### src/rtl/des_cbc_ctrl.sv
// -----------------------------------------------------------------------------
// des_cbc_ctrl
//
// Block-mode wrapper around an external DES core. Accepts one 64-bit block at
// a time, applies ECB or CBC chaining around the core, and returns the result
// through a valid/ready output handshake. A watchdog on the core response sets
// a sticky error that blocks further input until the chain register is
// reloaded.
//
// Ports
//   i_Clk        clock, rising edge
//   i_Rst        asynchronous reset, active low
//   i_Mode       0 = ECB, 1 = CBC (sampled at block accept)
//   i_fDec       1 = decrypt      (sampled at block accept)
//   i_Key        DES key          (sampled at block accept)
//   i_IVLoad     load chain register from i_IV and clear o_Err (IDLE only)
//   i_IV         initialisation vector
//   i_InValid    input block valid
//   o_InReady    input block ready (IDLE and no error)
//   i_InData     input block
//   o_OutValid   output block valid (OUTPUT state)
//   i_OutReady   output block ready
//   o_OutData    output block
//   o_CoreStart  one-cycle start pulse to the DES core
//   o_CoreDec    core direction
//   o_CoreKey    core key
//   o_CoreText   core input text
//   i_CoreDone   one-cycle completion pulse from the core
//   i_CoreText   core result, valid with i_CoreDone
//   o_Busy       high whenever the FSM is not in IDLE
//   o_Err        sticky core-timeout flag
//
// P_TIMEOUT is the number of WAIT cycles tolerated before the timeout fires;
// the WAIT counter is 6 bits wide, so the usable range is 1..64.
// -----------------------------------------------------------------------------
module des_cbc_ctrl #(
  parameter int P_TIMEOUT = 32
) (
  input  logic        i_Clk,
  input  logic        i_Rst,
  input  logic        i_Mode,
  input  logic        i_fDec,
  input  logic [63:0] i_Key,
  input  logic        i_IVLoad,
  input  logic [63:0] i_IV,
  input  logic        i_InValid,
  output logic        o_InReady,
  input  logic [63:0] i_InData,
  output logic        o_OutValid,
  input  logic        i_OutReady,
  output logic [63:0] o_OutData,
  output logic        o_CoreStart,
  output logic        o_CoreDec,
  output logic [63:0] o_CoreKey,
  output logic [63:0] o_CoreText,
  input  logic        i_CoreDone,
  input  logic [63:0] i_CoreText,
  output logic        o_Busy,
  output logic        o_Err
);

  localparam logic [1:0] S_IDLE   = 2'd0;
  localparam logic [1:0] S_START  = 2'd1;
  localparam logic [1:0] S_WAIT   = 2'd2;
  localparam logic [1:0] S_OUTPUT = 2'd3;

  // Counter value seen in the last permitted WAIT cycle.
  localparam logic [5:0] CNT_LAST = 6'(P_TIMEOUT - 1);

  logic [1:0]  state_q,     state_d;
  logic        mode_q,      mode_d;
  logic        dec_q,       dec_d;
  logic [63:0] key_q,       key_d;
  logic [63:0] blk_q,       blk_d;
  logic [63:0] core_text_q, core_text_d;
  logic [63:0] chain_q,     chain_d;
  logic [5:0]  cnt_q,       cnt_d;
  logic [63:0] out_data_q,  out_data_d;
  logic        err_q,       err_d;

  logic        in_ready;
  logic        accept;
  logic [63:0] chain_sel;

  // Ready is also masked by the reset pin so every handshake output reads
  // low while reset is held.
  assign in_ready  = (state_q == S_IDLE) && !err_q;
  assign accept    = in_ready && i_InValid;

  // An IV load in the accept cycle applies to the block being accepted.
  assign chain_sel = i_IVLoad ? i_IV : chain_q;

  always_comb begin
    state_d     = state_q;
    mode_d      = mode_q;
    dec_d       = dec_q;
    key_d       = key_q;
    blk_d       = blk_q;
    core_text_d = core_text_q;
    chain_d     = chain_q;
    cnt_d       = cnt_q;
    out_data_d  = out_data_q;
    err_d       = err_q;

    case (state_q)
      S_IDLE: begin
        if (i_IVLoad) begin
          chain_d = i_IV;
          err_d   = 1'b0;
        end
        if (accept) begin
          mode_d = i_Mode;
          dec_d  = i_fDec;
          key_d  = i_Key;
          blk_d  = i_InData;
          // Only CBC encrypt whitens the plaintext before the core.
          if (i_Mode && !i_fDec) begin
            core_text_d = i_InData ^ chain_sel;
          end else begin
            core_text_d = i_InData;
          end
          state_d = S_START;
        end
      end

      S_START: begin
        cnt_d   = 6'd0;
        state_d = S_WAIT;
      end

      S_WAIT: begin
        if (i_CoreDone) begin
          // Only CBC decrypt unwhitens the core output.
          if (mode_q && dec_q) begin
            out_data_d = i_CoreText ^ chain_q;
          end else begin
            out_data_d = i_CoreText;
          end
          // CBC chains on ciphertext: the core output when encrypting,
          // the captured input block when decrypting. ECB leaves it alone.
          if (mode_q) begin
            chain_d = dec_q ? blk_q : i_CoreText;
          end
          state_d = S_OUTPUT;
        end else if (cnt_q == CNT_LAST) begin
          // Abandon the block; chain is deliberately left untouched.
          err_d   = 1'b1;
          state_d = S_IDLE;
        end else begin
          cnt_d = cnt_q + 6'd1;
        end
      end

      S_OUTPUT: begin
        if (i_OutReady) begin
          state_d = S_IDLE;
        end
      end

      default: begin
        state_d = S_IDLE;
      end
    endcase
  end

  always_ff @(posedge i_Clk or negedge i_Rst) begin
    if (!i_Rst) begin
      state_q     <= S_IDLE;
      mode_q      <= 1'b0;
      dec_q       <= 1'b0;
      key_q       <= '0;
      blk_q       <= '0;
      core_text_q <= '0;
      chain_q     <= '0;
      cnt_q       <= '0;
      out_data_q  <= '0;
      err_q       <= 1'b0;
    end else begin
      state_q     <= state_d;
      mode_q      <= mode_d;
      dec_q       <= dec_d;
      key_q       <= key_d;
      blk_q       <= blk_d;
      core_text_q <= core_text_d;
      chain_q     <= chain_d;
      cnt_q       <= cnt_d;
      out_data_q  <= out_data_d;
      err_q       <= err_d;
    end
  end

  // Core-side operands come straight from the capture registers, which only
  // change on accept, so they stay stable for the whole START/WAIT span.
  assign o_CoreStart = (state_q == S_START);
  assign o_CoreDec   = dec_q;
  assign o_CoreKey   = key_q;
  assign o_CoreText  = core_text_q;

  assign o_InReady   = in_ready && i_Rst;
  assign o_OutValid  = (state_q == S_OUTPUT);
  assign o_OutData   = out_data_q;
  assign o_Busy      = (state_q != S_IDLE);
  assign o_Err       = err_q;

endmodule

### config.mk
export PLATFORM = asap7
export DESIGN_NAME = des_cbc_ctrl
export DESIGN_NICKNAME = d
export VERILOG_FILES = /design/src/rtl/des_cbc_ctrl.sv
export SDC_FILE = /design/constraint.sdc
export NUM_CORES = 1
export LEC_CHECK = 0
export ABC_CLOCK_PERIOD_IN_PS = 245
export BUFFER_PORTS_ARGS = -buffer_cell BUFx2_ASAP7_75t_R
export CAP_MARGIN = 30
export CORE_UTILIZATION = 56
export CORNER = BC
export DETAILED_ROUTE_END_ITERATION = 7
export MAX_ROUTING_LAYER = M5
export PLACE_DENSITY = 0.8
export SYNTH_ARGS = -nofsm -noshare
export SYNTH_HDL_FRONTEND = slang
export SYNTH_SLANG_ARGS = --single-unit
### constraint.sdc
# times in ps, capacitances in fF
create_clock -name i_Clk -period 245 [get_ports i_Clk]
set_input_delay 0 -clock i_Clk [delete_from_list [all_inputs] [get_ports i_Clk]]
set_output_delay 0 -clock i_Clk [all_outputs]
set_load 2 [all_outputs]
==> Flow_metrics.wiki, run 1 <==
{| class="wikitable"
! Metric !! Value
|-
| Number of distinct library cells after synthesis || 31
|-
| Depth of the worst register-to-register path || 7
|-
| Die boundary height || 24.3 um
|-
| Die outline width || 24.3 um
|-
| Pin count of the biggest net entering global routing || 130
|-
| Crit path cell chain || BUFx24, NOR2x1, AO21x1, OAI22x1, BUFx2, AOI22x1, BUFx2
|-
| Ratio of cells with drive above 1 in the final layout || 52.9%
|-
| Kind of capture point of the worst setup path || flop
|-
| Number of input and output port buffers inserted || 461
|-
| Area share of fa/ha/maj cells after synthesis || 0%
|-
| PD cells || 33600 mW/mm^2
|-
| Instance count of the mapped netlist || 1972
|-
| GRT Residual Overflow || 0
|-
| Overall global routing resource usage || 22.7%
|-
| Min setup slack post-route || -11.9 ps
|-
| Type of the setup path with the least slack || flop to flop
|-
| Worst-skew pair later-pin latency || 70 ps
|-
| Post-synthesis simple-gate area fraction || 15.2%
|-
| Average cell area after synthesis || 0.141 um^2
|-
| Number of diodes || 0
|-
| Final wirelength || 11200 um
|-
| Clock transition at the registers of the reported paths || 17 ps
|-
| Setup skew after layout || 7.94 ps
|-
| Num CTS Buffers || 18
|-
| CP top delay family || buffers and inverters
|-
| Minimum setup slack among reg-to-reg paths || -12 ps
|-
| Global-route wire length before repair || 13200 um
|-
| Yosys warnings || 1
|-
| Cell with the largest stage delay on the worst path || DFFASRHQNx1
|-
| Final Hold Slack || -3.00 ps
|-
| Outcome || complete, but fails checks
|-
| Upper clock frequency limit || 3890 MHz
|-
| Tcrit/Tclk final || 105%
|-
| Failing checks || negative hold slack, negative setup slack
|-
| Worst Hold Depth || 7
|-
| Starting Density || 56.4%
|-
| Stage delay of the slowest cell on the critical path || 51 ps
|-
| Final Hold Vio Count || 4
|-
| HP Class || input pin to flop
|-
| Number of max-slew violations in the final report || 0
|-
| Startpoint of the worst register-to-register path || o_CoreDec
|-
| Total number of nets in the final design || 4136
|-
| Die Outline Area || 589 um^2
|-
| CTS sink count || 331
|-
| Post-DP HPWL || 5330 um
|-
| Number of failing setup endpoints in the final timing report || 13
|-
| Last weighted congestion value of the routability-driven placer || 0.640
|-
| Actual transition at the worst max-transition pin || 285 ps
|-
| Max-capacitance violation count || 0
|-
| Post-placement cell area || 326 um^2
|-
| First element of the critical path || o_CoreDec
|-
| Worst Hold Launch || i_CoreText[59]
|-
| DRC marker count from the first detailed-route iteration || 866
|-
| Cell with the most instances on the worst path || BUFx2
|-
| Sequential fraction of the synthesis area || 45.1%
|-
| Wire length per cell || 2.76 um
|-
| Total non-filler cell area in the finished layout || 420 um^2
|-
| CTS max path bufs || 3
|-
| Post-route setup TNS || -53.2 ps
|-
| Synthesized-area fraction occupied by xor and xnor cells || 3.69%
|-
| CTS H-tree depth || 1
|-
| Detail-routed via count per cell || 7.66
|-
| Post-route core utilization || 85.2%
|-
| Crit path launch type || flop
|-
| Total standard cell area after synthesis || 278 um^2
|-
| Buffer cell driving the clock tree root || BUFx8
|-
| Worst ir drop on vdd || 12.8 mV
|-
| Final period demand of the worst path || 257 ps
|-
| Router iterations before antenna repair || 5
|-
| Rel. slew slack || 11.1%
|-
| I/O pin cnt || 462
|-
| Routed vias || 31000
|-
| Destination of the worst register-to-register timing path || chain_q[16]
|-
| Cell row count || 82
|-
| Layout-stage area growth over the synthesis result || 51.0%
|-
| Worst EP arrival || 319 ps
|-
| Worst path required time || 307 ps
|-
| Crit path max fanout || 129
|-
| Leakage Power || 0.216 uW
|-
| Via count of the first global-routing pass || 23600
|-
| Flops & latches, synth || 331
|-
| Core outline area || 493 um^2
|-
| Complex-gate fraction of the synthesized area || 27.7%
|-
| Worst hold endpoint || o_OutData[59]
|-
| Number of buffer and inverter instances along the worst setup path || 3
|-
| Main combinational cell family by area after synthesis || compound AO/OA/AOI/OAI gates
|-
| DRC violation count after routing || 0
|-
| Post-detailed-route count of antenna-violating nets || 0
|-
| TritonCTS clock tree || built
|}
==> layout by cell type, fill, tap and decap left out, drive strengths merged <==
master     instances
AO21             298
OR5                1
OA21              99
AND4               3
NOR3               1
AOI22             32
OAI22             32
TIEHI            331
OA211             66
AO221             32
NAND3              1
OR2                1
AND3             132
AO32               4
AOI21             96
XOR2              64
OR3               70
DFFASRHQN        331
AND5               1
AND2              67
NOR2             196
BUF             1741
OAI21             65
INV              215
NAND2              5
==> cell families (layout without fill, tap and decap cells) <==
kind of cell           count (synthesis)  count (layout)
flip-flops                           331             331
AND/OR/NAND/NOR                      478             478
AO/OA/AOI/OAI                        724             724
other                                  1             331
XOR/XNOR                              64              64
buffers and inverters                374            1956
==> repair_timing <==
item,4_1_cts,5_1_grt
endpoints found under the setup margin,1,21
pin swaps,0,0
hold endpoints to repair,576,276
setup buffers,1,1
hold buffers,574,612
resized for setup,3,3
==> how the worst max path moves through the flow <==
stage / endpoint / slack [ps] / cells after the start
after floorplan: chain_q[10] / 65 / 8
after global placement: chain_q[16] / 28 / 5
after detailed placement: chain_q[20] / 26 / 5
after CTS: o_InReady / 1 / 4
after global routing: chain_q[16] / -10 / 7
final: chain_q[16] / -12 / 7
==> through the flow <==
stage	setup slack (ps)	cells	total power [uW]
2_1_floorplan	65.1	2302	9080
3_3_place_gp	28.4	2827	10400
3_5_place_dp	26.0	2827	10400
4_1_cts	1.07	3434	12800
5_1_grt	-9.53	4048	14300
6_report	-11.9	4048	14100
==> power by group <==
part / total, uW / internal, uW / switching, uW
Clock: 1500 / 732 / 770
Combinational: 8140 / 4090 / 4060
Sequential: 4450 / 3520 / 927
Total: 14100 / 8340 / 5760
==> per-layer routing <==
layer / global-route usage, % / vias up / wire, um
M2: 37.9 / 15700 / 2680
M5: 4.41 / 0 / 691
M7: - / - / 0
M3: 37.3 / 4456 / 5660
M6: - / 0 / 0
M4: 5.56 / 691 / 2150
M1: - / 10200 / -
==> worst min-delay path, cell delays in order <==
cell and delay (ps):
BUFx2 10, BUFx2 12, BUFx2 14, OR3x1 11, AND3x1 16, BUFx2 13, AOI21x1 5
==> state kept, by name, indices dropped and copies added, names as in the netlist <==
| signal | flops |
|---|---|
| blk_q | 64 |
| chain_q | 64 |
| o_CoreKey | 64 |
| o_CoreText | 64 |
| o_OutData | 64 |
| cnt_q | 6 |
| state_q | 2 |
| mode_q | 1 |
| o_CoreDec | 1 |
| o_Err | 1 |
==> cell usage after synthesis <==
cell | number | share of area [%]
DFFASRHQNx1 | 331 | 45
AO21x1 | 298 | 9.4
INVx1 | 205 | 3.2
NOR2x1 | 196 | 6.2
AND3x1 | 132 | 4.2
BUFx2 | 121 | 3.2
OA21x2 | 99 | 3.6
AOI21x1 | 96 | 4.0
OR3x1 | 70 | 2.2
AND2x2 | 66 | 2.1
OA211x2 | 66 | 2.8
OAI21x1 | 65 | 2.7
XOR2x2 | 64 | 3.7
BUFx3 | 37 | 1.2
AO221x1 | 32 | 1.7
AOI22x1 | 32 | 1.7
OAI22x1 | 32 | 1.7
NAND2x1 | 5 | 0.16
AO32x1 | 4 | 0.17
BUFx12f | 4 | 0.38
AND4x1 | 3 | 0.11
BUFx4f | 3 | 0.13
BUFx6f | 3 | 0.16
AND2x4 | 1 | 0.052
AND5x1 | 1 | 0.042
INVx4 | 1 | 0.031
NAND3x1 | 1 | 0.058
NOR3x1 | 1 | 0.058
OR2x2 | 1 | 0.031
OR5x1 | 1 | 0.042
TIEHIx1 | 1 | 0.016
==> cell type report <==
class,count,area [um^2]
multi-input combinational,1266,130
timing repair buffer,1718,129
sequential,331,125
fill,1474,72.7
tie,331,14.5
inverter,206,9.05
clock buffer,23,6.21
tap,164,4.78
clock inverter,9,0.758
Power figures use the tool's default switching activity.
==> run 2: changes to the inputs <==
--- a/config.mk
+++ b/config.mk
@@ -12,7 +12,8 @@
 export CORNER = BC
 export DETAILED_ROUTE_END_ITERATION = 7
 export MAX_ROUTING_LAYER = M5
-export PLACE_DENSITY = 0.8
+export PLACE_DENSITY = 0.9
+export SETUP_SLACK_MARGIN = 2.0
 export SYNTH_ARGS = -nofsm -noshare
 export SYNTH_HDL_FRONTEND = slang
 export SYNTH_SLANG_ARGS = --single-unit
==> run 2 against run 1 <==
The run still ends with negative hold slack, negative setup slack unresolved. Non-clock buffer count down 10. Cell count is 0.27% lower. Clock power up 3%. First-iteration DRC count up 35%. Fmax grew 3.7%. Wire length rose by 12%. Core utilization about the same. Global-route usage up 2.8 points. Sequential share of layout area about the same. Clock skew down 1.6 ps. Flip-flop and latch count unchanged.
==> Flow_metrics.wiki, run 2 (same netlist as run 1, synthesis figures left out) <==
{| class="wikitable"
! Metric !! Value
|-
| Post-Place Worst Slack || 34.7 ps (+8.75 ps)
|-
| Crit path max fanout || 74 (-43%)
|-
| Post-route core utilization || 85.2% (about the same)
|-
| Wire length per cell || 3.10 um (+12%)
|-
| Type of the setup path with the least slack || flop to flop
|-
| Worst EP arrival || 299 ps (-20 ps)
|-
| Commonest non-fill, non-tap cell in the layout || BUFx2
|-
| Max-capacitance violation count || 0 (unchanged)
|-
| GRT Residual Overflow || 0 (unchanged)
|-
| Post-detailed-route count of antenna-violating nets || 0 (unchanged)
|-
| Tcrit/Tclk final || 101% (-3.7 points)
|-
| Router iterations before antenna repair || 5 (unchanged)
|-
| Final Hold Vio Count || 8 (+4)
|-
| Most used cells in the layout excluding fill and tap cells || BUFx2 (1624), DFFASRHQNx1 (331), TIEHIx1 (331)
|-
| Worst path required time || 297 ps (-11 ps)
|-
| Internal Dissipation || 8400 uW (+0.76%)
|-
| Num CTS Buffers || 18 (unchanged)
|-
| Core outline area || 493 um^2 (unchanged)
|-
| Final period demand of the worst path || 248 ps (-9.06 ps)
|-
| CTS H-tree depth || 1 (unchanged)
|-
| Outcome || complete, but fails checks
|-
| Cell row count || 82 (unchanged)
|-
| Crit path cell chain || AND3x4, BUFx6f, AND3x1, BUFx2, AO21x1, BUFx2
|-
| Die Outline Area || 589 um^2 (unchanged)
|-
| Final wirelength || 12500 um (+12%)
|-
| Post-DP HPWL || 5550 um (+4.1%)
|-
| Overall global routing resource usage || 25.5% (+2.8 points)
|-
| CTS max path bufs || 3 (unchanged)
|-
| HP Class || input pin to flop
|-
| Pin count of the biggest net entering global routing || 130 (unchanged)
|-
| Upper clock frequency limit || 4040 MHz (+3.7%)
|-
| Worst-skew pair later-pin latency || 70 ps (about the same)
|-
| Final Hold Slack || -2.83 ps (+0.170 ps)
|-
| Leakage Power || 0.217 uW (+0.36%)
|-
| Number of diodes || 0 (unchanged)
|-
| Buffer cell driving the clock tree root || BUFx8
|-
| Stage delay of the slowest cell on the critical path || 55 ps (+3 ps)
|-
| Min setup slack post-route || -2.81 ps (+9.06 ps)
|-
| Clock transition at the registers of the reported paths || 22 ps (+5 ps)
|-
| Kind of capture point of the worst setup path || flop
|-
| CTS sink count || 331 (unchanged)
|-
| Worst ir drop on vdd || 12.7 mV (-0.57%)
|-
| Global-route wire length before repair || 14400 um (+9.4%)
|-
| Switching share of power || 41.5% (+0.68 points)
|-
| Routed vias || 32600 (+5.2%)
|-
| Setup skew after layout || 6.38 ps (-1.56 ps)
|-
| Layout-stage area growth over the synthesis result || 51.0% (about the same)
|-
| Combinational share of power || 58.0% (+0.2 points)
|-
| Total number of nets in the final design || 4126 (-0.24%)
|-
| DRC violation count after routing || 0 (unchanged)
|-
| Detail-routed via count per cell || 8.08 (+5.5%)
|-
| PD cells || 34200 mW/mm^2 (+1.9%)
|-
| Number of max-slew violations in the final report || 0 (unchanged)
|-
| Cell with the largest stage delay on the worst path || DFFASRHQNx1
|-
| Number of failing setup endpoints in the final timing report || 1 (-12)
|-
| Rel. slew slack || 47.5% (+36 points)
|-
| Number of input and output port buffers inserted || 461 (unchanged)
|-
| Last weighted congestion value of the routability-driven placer || 0.649 (+1.5%)
|-
| CP top delay family || simple AND/OR/NAND/NOR gates
|-
| DRC marker count from the first detailed-route iteration || 1168 (+35%)
|-
| Crit path launch type || flop
|-
| Actual transition at the worst max-transition pin || 168 ps (-117 ps)
|-
| Starting Density || 56.4% (unchanged)
|-
| Post-placement cell area || 326 um^2 (about the same)
|-
| Power share of the sequential group || 31.2% (-0.4 points)
|-
| TritonCTS clock tree || built
|-
| Ratio of cells with drive above 1 in the final layout || 52.8% (-0.16 points)
|-
| I/O pin cnt || 462 (unchanged)
|-
| Failing checks || negative hold slack, negative setup slack
|-
| Total non-filler cell area in the finished layout || 420 um^2 (about the same)
|-
| Switching power summed over all nets || 5960 uW (+3.6%)
|-
| Via count of the first global-routing pass || 24400 (+3.3%)
|-
| Die outline width || 24.3 um (unchanged)
|-
| Relative contribution of the clock network to total power || 10.8% (about the same)
|-
| Number of buffer and inverter instances along the worst setup path || 3 (unchanged)
|-
| Cell with the most instances on the worst path || BUFx2
|-
| Die boundary height || 24.3 um (unchanged)
|}
==> run 2: changes by cell type in the layout (fill, tap and decap cells not counted), sizes merged <==
cell	previous run	this run
BUF	1741	1735
INV	215	210
==> run 2: area by class of cell <==
cell class              instances  area [um^2]
multi-input cells            1266          130
repair buffers               1708          129
flip-flops and latches        331          125
fillers                      1358         72.7
tie cells                     331         14.5
inverters                     206         9.05
clock buffers                  27         6.85
well taps                     164         4.78
clock inverters                 4        0.379
==> run 2: power by group through the flow <==
stage / clock network [uW] / registers [uW] / logic (uW)
5_1_grt: 1570 / 4490 / 8440
6_report: 1550 / 4480 / 8330
4_1_cts: 1500 / 4350 / 7010
3_5_place_dp: 0 / 4400 / 6050
2_1_floorplan: 0 / 4290 / 4790
3_3_place_gp: 0 / 4380 / 5960
==> run 2: per-layer routing <==
layer  routed length [um]  global-route usage, %  up-vias
M1                      -                      -    10100
M2                   2730                   41.3    15900
M3                   6280                   41.7     5427
M4                   2520                   6.62     1137
M5                    999                   6.11        0
M6                      0                      -        0
M7                      0                      -        -
==> run 2: repair_timing <==
| action | CTS | global route |
|---|---|---|
| setup endpoints to repair | 1 | 29 |
| endpoints found under the hold margin | 640 | 274 |
| resized for setup | 0 | 2 |
| setup buffers | 3 | 3 |
| hold buffers | 577 | 586 |
| gates cloned | 0 | 3 |
==> run 2: path summary, 6_finish.rpt <==
path,start,to,slack [ps],cells after the start
worst max-delay path,state_q[1],o_CoreKey[57],-3,6
max in group asynchronous,i_Rst,o_CoreText[26],149,7
worst min-delay path,i_Key[10],o_CoreKey[10],-3,7
worst max register to register,state_q[1],o_CoreKey[57],-3,6
worst min register to register,o_OutData[57],o_OutData[57],40,1
min in group asynchronous,i_Rst,o_CoreText[35],-0.4,5
==> run 2: worst register-to-register path: stages (launching register included) <==
cell         delay, ps
DFFASRHQNx1         55
AND3x4              30
BUFx6f              23
AND3x1              82
BUFx2               16
AO21x1              12
BUFx2               15
==> run 2: through the flow <==
stage | setup TNS, ps | std cells | total power [uW] | hold slack, ps
2_1_floorplan | 0 | 2302 | 9080 | -16.9
3_3_place_gp | 0 | 2832 | 10300 | 9.72
3_5_place_dp | 0 | 2832 | 10400 | 10.6
4_1_cts | 0 | 3443 | 12900 | -46.0
5_1_grt | -8.09 | 4037 | 14500 | -2.03
6_report | -2.81 | 4037 | 14400 | -2.83
